File: src/rtl/apu_pulse_mixer.sv
`default_nettype none
// ============================================================================
//  Module   : apu_pulse_mixer
//  Purpose  : Collects one 1-bit level from each APU pulse channel per round
//             (valid/ready), weights each level by a per-channel volume,
//             sums them into a mixed sample and turns that sample into a
//             1-bit PDM pin with a first-order sigma-delta modulator.
//  Revision : 1.0 - initial release
// ----------------------------------------------------------------------------
//  Ports
//    clk             clock
//    rst_n           asynchronous active-low reset
//    i_ch_data       pulse level per channel
//    i_ch_vld        per-channel valid
//    o_ch_rdy        per-channel ready (registered state only, no vld->rdy path)
//    i_vol_data      volume value to write
//    i_vol_sel       target channel index (>= NUM_CH: accepted and dropped)
//    i_vol_vld       volume write valid
//    o_vol_rdy       volume write ready (1 from first edge after reset)
//    i_div           idle cycles between sample collections
//    i_mute          (only with APU_MIXER_MUTE_EN) force sample and PDM to 0
//    o_sample_out    last mixed sample
//    o_sample_strobe one-cycle pulse when o_sample_out updates
//    o_pdm_out       sigma-delta output bit
//  Optional feature macro: APU_MIXER_MUTE_EN (adds i_mute)
// ============================================================================
module apu_pulse_mixer #(
    parameter int NUM_CH = 3,
    parameter int VOL_W  = 4,
    parameter int DIV_W  = 8
) (
    input  logic                 clk,
    input  logic                 rst_n,
    input  logic [NUM_CH-1:0]    i_ch_data,
    input  logic [NUM_CH-1:0]    i_ch_vld,
    output logic [NUM_CH-1:0]    o_ch_rdy,
    input  logic [VOL_W-1:0]     i_vol_data,
    input  logic [1:0]           i_vol_sel,
    input  logic                 i_vol_vld,
    output logic                 o_vol_rdy,
    input  logic [DIV_W-1:0]     i_div,
`ifdef APU_MIXER_MUTE_EN
    input  logic                 i_mute,
`endif
    output logic [VOL_W+1:0]     o_sample_out,
    output logic                 o_sample_strobe,
    output logic                 o_pdm_out
);

    localparam int SUM_W = VOL_W + 2;
    localparam logic [NUM_CH-1:0] c_ALL_GOT = '1;

    typedef enum logic [0:0] {
        S_WAIT    = 1'b0,
        S_COLLECT = 1'b1
    } state_t;

    state_t                 r_state;
    state_t                 w_state_nxt;
    logic [DIV_W-1:0]       r_cnt;
    logic [DIV_W-1:0]       w_cnt_nxt;
    logic [NUM_CH-1:0]      r_got;
    logic [NUM_CH-1:0]      r_bits;
    logic [VOL_W-1:0]       r_vol [NUM_CH];
    logic                   r_vol_rdy;
    logic [SUM_W-1:0]       r_sample;
    logic                   r_strobe;
    logic [SUM_W:0]         r_acc;
    logic                   r_pdm;

    logic [NUM_CH-1:0]      w_take;
    logic [NUM_CH-1:0]      w_got_nxt;
    logic [NUM_CH-1:0]      w_bits_nxt;
    logic                   w_done;
    logic [SUM_W-1:0]       w_sum;
    logic [SUM_W:0]         w_acc_nxt;
    logic                   w_mute;

`ifdef APU_MIXER_MUTE_EN
    assign w_mute = i_mute;
`else
    assign w_mute = 1'b0;
`endif

    // Ready comes purely from registered state so the upstream channel never
    // sees a combinational path from its own valid back to ready.
    assign o_ch_rdy   = (r_state == S_COLLECT) ? ~r_got : '0;
    assign w_take     = i_ch_vld & o_ch_rdy;
    assign w_got_nxt  = r_got | w_take;
    assign w_bits_nxt = (r_bits & ~w_take) | (i_ch_data & w_take);

    // ------------------------------------------------------------------
    // Round state machine
    // ------------------------------------------------------------------
    always_ff @(posedge clk or negedge rst_n) begin
        if (!rst_n) begin
            r_state <= S_WAIT;
            r_cnt   <= '0;
        end else begin
            r_state <= w_state_nxt;
            r_cnt   <= w_cnt_nxt;
        end
    end

    always_comb begin
        w_state_nxt = r_state;
        w_cnt_nxt   = r_cnt;
        w_done      = 1'b0;
        case (r_state)
            S_WAIT: begin
                if (r_cnt == '0) begin
                    w_state_nxt = S_COLLECT;
                end else begin
                    w_cnt_nxt = r_cnt - 1'b1;
                end
            end
            S_COLLECT: begin
                // Round closes on the edge where the last missing channel lands;
                // i_div is only sampled here, so mid-wait changes wait a round.
                if (w_got_nxt == c_ALL_GOT) begin
                    w_done      = 1'b1;
                    w_state_nxt = S_WAIT;
                    w_cnt_nxt   = i_div;
                end
            end
            default: w_state_nxt = S_WAIT;
        endcase
    end

    // Weighted sum of the round's levels using the pre-write volume values.
    always_comb begin
        w_sum = '0;
        for (int i = 0; i < NUM_CH; i++) begin
            if (w_bits_nxt[i]) begin
                w_sum = w_sum + SUM_W'(r_vol[i]);
            end
        end
    end

    // Carry out of the SUM_W-bit accumulator is the PDM bit.
    assign w_acc_nxt = {1'b0, r_acc[SUM_W-1:0]} + {1'b0, r_sample};

    // ------------------------------------------------------------------
    // Datapath registers
    // ------------------------------------------------------------------
    always_ff @(posedge clk or negedge rst_n) begin
        if (!rst_n) begin
            r_got     <= '0;
            r_bits    <= '0;
            r_vol_rdy <= 1'b0;
            r_sample  <= '0;
            r_strobe  <= 1'b0;
            r_acc     <= '0;
            r_pdm     <= 1'b0;
            for (int i = 0; i < NUM_CH; i++) begin
                r_vol[i] <= '1;
            end
        end else begin
            r_vol_rdy <= 1'b1;
            r_strobe  <= w_done;
            r_bits    <= w_bits_nxt;
            r_got     <= w_done ? '0 : w_got_nxt;

            if (w_done) begin
                r_sample <= w_mute ? '0 : w_sum;
            end

            if (w_mute) begin
                r_acc <= '0;
                r_pdm <= 1'b0;
            end else begin
                r_acc <= w_acc_nxt;
                r_pdm <= w_acc_nxt[SUM_W];
            end

            // Out-of-range selects match no channel: accepted and dropped.
            if (i_vol_vld && r_vol_rdy) begin
                for (int i = 0; i < NUM_CH; i++) begin
                    if (i_vol_sel == 2'(i)) begin
                        r_vol[i] <= i_vol_data;
                    end
                end
            end
        end
    end

    assign o_vol_rdy       = r_vol_rdy;
    assign o_sample_out    = r_sample;
    assign o_sample_strobe = r_strobe;
    assign o_pdm_out       = r_pdm;

endmodule
`default_nettype wire
File: config.mk
export PLATFORM = ihp-sg13g2
export DESIGN_NAME = apu_pulse_mixer
export DESIGN_NICKNAME = d
export VERILOG_FILES = /design/src/rtl/apu_pulse_mixer.sv
export SDC_FILE = /design/constraint.sdc
export NUM_CORES = 1
export LEC_CHECK = 0
export ABC_AREA = 0
export BUFFER_PORTS_ARGS = -buffer_cell sg13g2_buf_2
export CORE_ASPECT_RATIO = 0.9
export CORE_MARGIN = 20
export CORE_UTILIZATION = 58
export DETAILED_ROUTE_END_ITERATION = 8
export PLACE_DENSITY = 0.87
export SLEW_MARGIN = 25
export SYNTH_ARGS = -nofsm -noshare
export SYNTH_HDL_FRONTEND = slang
export SYNTH_SLANG_ARGS = --single-unit
File: constraint.sdc
create_clock -name clk -period 5 [get_ports clk]
set_clock_uncertainty 0.2 [all_clocks]
set_input_delay 0.75 -clock clk [delete_from_list [all_inputs] [get_ports clk]]
set_output_delay 0.75 -clock clk [all_outputs]
set_load 0.03 [all_outputs]
==> results of run 1 <==
[power by group]
| part | switching (uW) | internal (uW) |
|---|---|---|
| Sequential | 73.7 | 631 |
| Clock | 76.1 | 69.6 |
| Combinational | 251 | 203 |
[per-stage QoR]
step | cells | worst slack (ns) | utilization, % | area (um2) | hold slack [ns]
after floorplan | 283 | 2.757 | - | 4371 | 0.05922
after global placement | 322 | 2.535 | 64.76 | 4688 | 0.07188
after detailed placement | 322 | 2.394 | 64.76 | 4688 | 0.08394
after CTS | 337 | 2.638 | 67.02 | 4852 | 0.09824
after global routing | 337 | 2.502 | 67.02 | 4852 | 0.1094
final | 337 | 2.604 | 67.02 | 4852 | 0.09826
[synth_stat cells, types with 8 or more instances]
library cell | number | area (um2)
nor3_1 | 8 | 72.58
nor2_1 | 25 | 181.4
mux2_1 | 9 | 163.3
xnor2_1 | 10 | 145.2
nand3_1 | 8 | 72.58
nand2_1 | 30 | 217.7
a21oi_1 | 20 | 181.4
inv_1 | 26 | 141.5
o21ai_1 | 37 | 335.7
dfrbpq_1 | 42 | 2058
[critical path, delay by kind of cell]
kind / cells / cell delay, ns
AOI/OAI and AO/OA: 4 / 0.63
and+or+nand+nor: 4 / 0.51
buffers and inverters: 2 / 0.21
muxes: 1 / 0.20
[flip-flops by register name (all words and copies together), names as in the netlist]
name / count
r_state: 1
r_acc: 6
r_got: 3
o_sample_out: 6
o_vol_rdy: 1
o_sample_strobe: 1
r_vol: 12
o_pdm_out: 1
r_cnt: 8
r_bits: 3
[routing by layer]
metal,track usage [%],routed length [um],up-vias
Metal3,10.80,3302,76
Metal4,0.1238,352,0
Metal2,20.43,4293,967
Metal1,-,-,1109
Metal5,0,0,-
[kinds of logic (layout without fill, tap and decap cells)]
| group | after synthesis | count (layout) |
|---|---|---|
| flops | 42 | 42 |
| buf+inv | 34 | 88 |
| xor+xnor | 15 | 15 |
| simple gates | 103 | 103 |
| compound gates | 78 | 78 |
| mux | 10 | 10 |
| other cells | 1 | 1 |
[path summary, 6_finish.rpt]
| path | start | endpoint | cells after the start |
|---|---|---|---|
| max | i_ch_vld[1] | o_sample_out[4] | 11 |
| min | r_acc[0] | r_acc[0] | 1 |
| max reg2reg | r_state | o_sample_out[4] | 10 |
| min reg2reg | r_acc[0] | r_acc[0] | 1 |
| max in group asynchronous | rst_n | r_cnt[2] | 4 |
| min in group asynchronous | rst_n | r_vol[7] | 1 |
[cells in the final DEF (no fill, tap or decap), drive strengths merged, types with 6 or more instances in the layout]
| cell | instances |
|---|---|
| a21o | 6 |
| a221oi | 7 |
| a22oi | 7 |
| a21oi | 21 |
| o21ai | 37 |
| xnor2 | 10 |
| mux2 | 9 |
| nor3 | 9 |
| or2 | 7 |
| nor2 | 26 |
| inv | 32 |
| nand2 | 30 |
| dfrbpq | 42 |
| nand3 | 8 |
| buf | 56 |
[cell type report]
type / instances / share of cell area, %
Timing Repair Buffer: 47 / 8.302
Clock inverter: 6 / 0.6731
Multi-Input combinational cell: 206 / 42.86
Sequential cell: 42 / 42.41
Inverter: 26 / 2.917
Clock buffer: 9 / 2.693
Tie cell: 1 / 0.1496
==> impl_metrics.tcl, run 1 <==
set metrics [dict create \
    p_total_uw 1304 \
    grt_first_pass_wirelength_mm 13.23 \
    hold_path.class "reg2reg" \
    finalSetupViolCount 0 \
    start_util_pct 60.38 \
    drt-initial-drc-count 161 \
    via_per_inst 6.386 \
    yosys_warnings 1 \
    yosys.area_share.simple_pct 20.01 \
    clock_sinks 42 \
    wire_per_inst_um 23.58 \
    synthMuxAreaShare_pct 4.608 \
    synth_area_um2 4371 \
    ys_seq_area_share_pct 47.08 \
    nets 356 \
    synth_nets 306 \
    synth_comb_area_leader "simple AND/OR/NAND/NOR gates" \
    min_period_ns 2.396 \
    grt_max_degree 9 \
    cts_buffer_depth 2 \
    drt-pass1-iter-count 5 \
    cpPeakStageDelay_ns 0.20 \
    drc 0 \
    crit_path_max_fanout 8 \
    synthFlopType "dfrbpq_1" \
    io_buffers 34 \
    cts_tree "built" \
    clockRootBuffer "buf_4" \
    drv_fanout 0 \
    tightest_slew_ns 0.4723 \
    synthToLayoutAreaGrowth_pct 11.00 \
    synth-xor-area-share_pct 4.982 \
    hpwl_mm 6.302 \
    core_um2 7239 \
    grt_pass1_vias 2179 \
    boundaryPins 35 \
    max_freq_mhz 417.3 \
    cts_setup_buffers 0 \
    cts_buffers 9 \
    antenna_found_initial 0 \
    ant_nets 0 \
    maxCapViolations 0 \
    drv_slew 0 \
    avgSynthCellArea_um2 15.44 \
    antenna_cells 0 \
    worstSetupEndpointType "flop" \
    cts_hold_buf 0 \
    cts_resized 0 \
    vias 2152 \
    num-fill-cells 381 \
    wirelength_mm 7.948 \
    grt_usage_pct 7.446 \
    synth_seq_cells 42 \
    critPathLaunchType "input port" \
    final_layout_size_suffix_gt1_share_pct 13.65 \
    clk_latency_ns 0.23 \
    die-area_um2 16090 \
    crit_arrival_ns 2.30 \
    p_leak_uw 0.1702 \
    status "finished, final reports clean" \
    required_ns 4.90 \
    ctsHtreeMaxLevel 3 \
    cp_slowest_cell "mux2_1" \
    fin_setup_tns_ns 0 \
    multi_input_area_um2 2079 \
    crit_chain "buf_2 -> nand3b_1 -> mux2_1 -> buf_1 -> a221oi_1 -> o21ai_1 -> a22oi_1 -> nand3_1 -> nand4_1 -> nand4_1 -> o21ai_1" \
    power_density_nw_per_um2 268.8 \
    synth-compound-area-share_pct 17.97 \
    worst_slew_margin_rel_pct 81.16 \
    ir_drop_v 0.002600 \
    rsz0062_at_grt "false" \
    hold_viol 0 \
    die_y_um 122.4 \
    tap_cells 0 \
    final-seq-area_um2 2058 \
    r2r_slack_ns 2.86 \
    clk_pin_slew_ns 0.04 \
    die_w_um 131.5 \
    synth_cells 283 \
    place_congestion 0.5063 \
    synth_cell_type_count 33 \
    std_cell_rows 21 \
    grt-ovfl-total 0 \
    criticalPathCategory "in2reg" \
    fin_crit_sh_pct 47.92 \
]
No activity file was read; power rests on OpenSTA's default activity.
==> inputs of run 2 (changes only) <==
CORE_UTILIZATION = 52   (was 58)
PLACE_DENSITY = 0.82   (was 0.87)
clock period = 2.15 ns   (was 5 ns; I/O delays follow)
==> impl_metrics.tcl, run 2 (synthesis results as in run 1) <==
set metrics [dict create \
    r2r_cells 9 \
    hold_viol 0 \
    r2r-start "r_vol[4]" \
    drt-pass1-iter-count 4 \
    fin_setup_tns_ns 0 \
    drc 0 \
    drt-initial-drc-count 128 \
    ant_nets 0 \
    wire_per_inst_um 22.04 \
    vias 2092 \
    cts_buffers 9 \
    boundaryPins 35 \
    worst_slew_margin_rel_pct 81.93 \
    whs_path_depth 2 \
    seq_power_share_pct 54.0 \
    power_density_nw_per_um2 622.5 \
    fin_crit_sh_pct 88.82 \
    cts_tree "built" \
    clk_latency_ns 0.23 \
    p_int_uw 2102 \
    grt-ovfl-total 0 \
    final_common_cell "dfrbpq_1" \
    dp_slack_ns 0.1071 \
    largest_reg_flops 12 \
    dpl.cell_count 323 \
    final_core_util_pct 60.58 \
    pwr-share-comb_pct 34.6 \
    min_from "i_vol_data[3]" \
    core_um2 8023 \
    via_per_inst 6.189 \
    cts_hold_buf 0 \
    final_layout_size_suffix_gt1_share_pct 13.91 \
    min_to "r_vol[3]" \
    criticalPathCategory "reg2reg" \
    status "finished, final reports clean" \
    crit_chain "nor2_2 -> a21o_1 -> nor2b_1 -> or3_1 -> a221oi_1 -> nor3_2 -> or4_1 -> nand4_1 -> o21ai_1" \
    grt_pass1_vias 2104 \
    die-area_um2 17350 \
    cts_buffer_depth 2 \
    clockPowerShare_pct 11.4 \
    cts_setup_buffers 0 \
    finalSetupViolCount 0 \
    min_period_ns 1.910 \
    die_w_um 136.6 \
    top_register "r_vol" \
    ctsHtreeMaxLevel 3 \
    std_cell_rows 22 \
    final_cell_mix "dfrbpq_1 (42), o21ai_1 (37), buf_2 (35)" \
    die_y_um 127.0 \
    antenna_found_initial 0 \
    hpwl_mm 5.842 \
    clock_sinks 42 \
    drv_slew 0 \
    grt_first_pass_wirelength_mm 12.33 \
    top_regs "r_vol (12), r_cnt (8)" \
    tap_cells 0 \
    crit_path_max_fanout 6 \
    antenna_cells 0 \
    clk_pin_slew_ns 0.05 \
    crit_arrival_ns 1.81 \
    grt_usage_pct 6.477 \
    switchingPower_uw 923.5 \
    place_congestion 0.5029 \
    grt_max_degree 9 \
    cpPeakStageDelay_ns 0.25 \
    cts_resized 0 \
    stdcell_count 338 \
    cp_slowest_cell "nor2b_1" \
    setup_ws_ns 0.2404 \
    nets 357 \
    clockRootBuffer "buf_4" \
    required_ns 2.05 \
    worstSetupEndpointType "flop" \
    tightest_slew_ns 0.4530 \
    start_util_pct 54.48 \
    crit_buf_inv 0 \
    max_freq_mhz 523.7 \
    r2r_slack_ns 0.24 \
    cpLargestDelayFamily "simple AND/OR/NAND/NOR gates" \
    rr_endpoint "o_sample_out[4]" \
    drv_fanout 0 \
    maxCapViolations 0 \
    critPathLaunchType "flop" \
    p_leak_uw 0.2203 \
    ir_drop_v 0.007244 \
    hold_path.class "in2reg" \
    sw_frac_of_total_pct 30.52 \
    synthToLayoutAreaGrowth_pct 11.21 \
    io_buffers 34 \
    rsz0062_at_grt "false" \
    wirelength_mm 7.450 \
]
[run 2: cell count changes in the layout (fill, tap and decap cells not counted)]
cell   change
buf_2      +1
[run 2: worst register-to-register path, delay by kind of cell, from the launching register on]
kind	cells	stage delay (ns)
simple gates	6	0.99
flops	1	0.23
compound gates	3	0.36
[run 2: power groups by stage]
stage | clock network, uW | registers (uW) | logic (uW)
after floorplan | 0 | 1650 | 795
after global placement | 0 | 1640 | 1000
after detailed placement | 0 | 1650 | 1040
after CTS | 356 | 1640 | 1050
after global routing | 392 | 1660 | 1170
final | 345 | 1630 | 1050
[run 2: stage by stage]
step,hold slack [ns],power [uW],instance area (um2)
2_1_floorplan,0.05922,2441,4371
3_3_place_gp,0.07483,2640,4697
3_5_place_dp,0.08868,2685,4697
4_1_cts,0.01814,3038,4861
5_1_grt,0.009001,3227,4861
6_report,0.03204,3026,4861
[run 2: worst max-delay path by stage]
stage / startpoint / slack (ns) / cells past startpoint / endpoint
floorplan: i_ch_vld[0] / 0.33 / 10 / o_sample_out[2]
global placement: i_ch_vld[0] / 0.18 / 10 / o_sample_out[4]
detailed placement: i_ch_vld[0] / 0.11 / 10 / o_sample_out[4]
CTS: r_got[0] / 0.25 / 9 / o_sample_out[4]
global route: r_got[0] / 0.07 / 9 / o_sample_out[4]
finish: r_vol[4] / 0.24 / 9 / o_sample_out[4]
[run 2: layout make-up]
| type | instances | area, um2 |
|---|---|---|
| repair buffers | 48 | 411.9 |
| fillers | 450 | 3163 |
| tie cells | 1 | 7.258 |
| clock buffers | 9 | 130.6 |
| clock inverters | 6 | 32.66 |
| inverters | 26 | 141.5 |
| multi-input cells | 206 | 2079 |
| flip-flops and latches | 42 | 2058 |
[run 2: per-layer routing]
| layer | vias to the layer above | global-route usage [%] | wire length, um |
|---|---|---|---|
| Metal5 | - | 0 | 0 |
| Metal4 | 0 | 0.2166 | 219 |
| Metal3 | 46 | 10.51 | 3305 |
| Metal2 | 932 | 15.76 | 3926 |
| Metal1 | 1114 | - | - |
==> inputs of run 3 (changes only) <==
CORE_MARGIN = 25   (was 20)
clock period = 1.6 ns   (was 2.15 ns; I/O delays follow)
==> impl_metrics.tcl, run 3 (synthesis results as in run 1) <==
set metrics [dict create \
    final_common_cell "buf_1" \
    pwr-share-comb_pct 39.5 \
    cts_tree "built" \
    rsz0062_at_grt "true" \
    boundaryPins 35 \
    wire_per_inst_um 21.25 \
    fin_setup_tns_ns -1.037 \
    drt-initial-drc-count 138 \
    worst_slew_margin_rel_pct 90.74 \
    crit_arrival_ns 1.77 \
    clk_pin_slew_ns 0.04 \
    grt-ovfl-total 0 \
    tightest_slew_ns 0.2321 \
    ctsHtreeMaxLevel 3 \
    hold_path.class "in2reg" \
    wl_metal2_mm 4.960 \
    clockPowerShare_pct 10.4 \
    antenna_found_initial 0 \
    crit_path_max_fanout 4 \
    top_regs "r_vol (12), r_cnt (8)" \
    synthToLayoutAreaGrowth_pct 25.74 \
    routed-wl-metal4_um 231 \
    hold_ws_ns 0.008892 \
    die_w_um 146.6 \
    p_int_uw 3014 \
    stdcell_count 409 \
    grt_pass1_vias 2406 \
    seq_power_share_pct 50.1 \
    worstSetupEndpointType "flop" \
    clk_latency_ns 0.23 \
    max_freq_mhz 538.2 \
    setup_ws_ns -0.2580 \
    cts_buffers 9 \
    place_congestion 0.5143 \
    io_buffers 34 \
    wirelength_mm 8.693 \
    maxCapViolations 0 \
    p_leak_uw 0.1882 \
    min_period_ns 1.858 \
    switchingPower_uw 1351 \
    grt_usage_pct 6.121 \
    final-seq-area_um2 2061 \
    finalSetupViolCount 5 \
    status "finished, violations left" \
    r2r_slack_ns -0.26 \
    drv_slew 0 \
    largest_reg_flops 12 \
    drc 0 \
    via_per_inst 5.702 \
    nets 428 \
    num-fill-cells 390 \
    vias 2332 \
    required_ns 1.51 \
    hold_viol 0 \
    top_register "r_vol" \
    wl_metal3_mm 3.500 \
    std_cell_rows 22 \
    clock_sinks 42 \
    violations "negative setup slack" \
    hpwl_mm 6.641 \
    final_core_util_pct 68.84 \
    clockRootBuffer "buf_4" \
    ant_nets 0 \
    die_y_um 137.0 \
    critPathLaunchType "flop" \
    final_cell_mix "buf_1 (66), buf_2 (47), dfrbpq_1 (40)" \
    dpl.cell_count 376 \
    criticalPathCategory "reg2reg" \
    tap_cells 0 \
    drt-pass1-iter-count 4 \
    antenna_cells 0 \
    final_layout_size_suffix_gt1_share_pct 17.60 \
    drv_fanout 0 \
    ir_drop_v 0.007677 \
    power_density_nw_per_um2 794.1 \
    fin_crit_sh_pct 116.1 \
    die-area_um2 20090 \
    cts_buffer_depth 2 \
    sw_frac_of_total_pct 30.94 \
    core_um2 7983 \
    start_util_pct 54.75 \
    grt_first_pass_wirelength_mm 14.34 \
    grt_max_degree 9 \
    multi_input_area_um2 2121 \
]
## run 3: cell count changes in the layout (fill, tap and decap cells not counted), sizes merged
cell         previous run  this run
buf                    57       123
dlygate4sd3             0         5
## run 3: cell type report
class,count,area share [%]
inverter,26,2.575
multi-input combinational,206,38.59
clock buffer,9,2.377
tie,1,0.1321
sequential,42,37.50
timing repair buffer,119,18.22
clock inverter,6,0.5943
## run 3: final timing paths
kind	startpoint	endpoint	cells past startpoint
max	r_state	o_sample_out[4]	10
min	i_ch_vld[2]	r_got[2]	3
max reg2reg	r_state	o_sample_out[4]	10
min reg2reg	r_acc[0]	r_acc[0]	1
max in group asynchronous	rst_n	r_vol[4]	3
min in group asynchronous	rst_n	o_sample_out[2]	1
## run 3: repair_timing
| item | 4_1_cts | 5_1_grt |
|---|---|---|
| hold buffers | 5 | 0 |
| pin swaps | 12 | 8 |
| endpoints found under the setup margin | 5 | 13 |
| setup buffers | 16 | 15 |
| hold endpoints to repair | 11 | 0 |
| resized for setup | 8 | 10 |
## run 3: critical path, stage by stage (launching register included)
cell and delay, ns:
dfrbpq_2 0.21, nand3b_1 0.12, mux2_2 0.19, a221oi_1 0.22, o21ai_1 0.16, a22oi_1 0.17, nand3_1 0.14, buf_1 0.10
nand2_2 0.05, and3_1 0.12, o21ai_1 0.06
## run 3: routing by layer
layer,up-vias,track usage [%],share of wire [%]
Metal2,1023,15.84,57
Metal1,1253,-,-
Metal3,56,9.332,40
Metal5,-,0,0
Metal4,0,0,2.7
## run 3: through the flow
stage	worst slack (ns)	cell area, um2	power (uW)
after floorplan	-0.1421	4384	3299
after global placement	-0.1817	5098	3709
after detailed placement	-0.2388	5098	3785
after CTS	-0.1181	5489	4347
after global routing	-0.3522	5496	4654
final	-0.2580	5496	4364
## run 3: power by group through the flow
stage                     clock network [uW]  registers [uW]  logic (uW)
after detailed placement                   0            2190        1590
after floorplan                            0            2210        1090
final                                    454            2190        1720
after global placement                     0            2170        1540
after global routing                     513            2220        1920
after CTS                                473            2180        1690
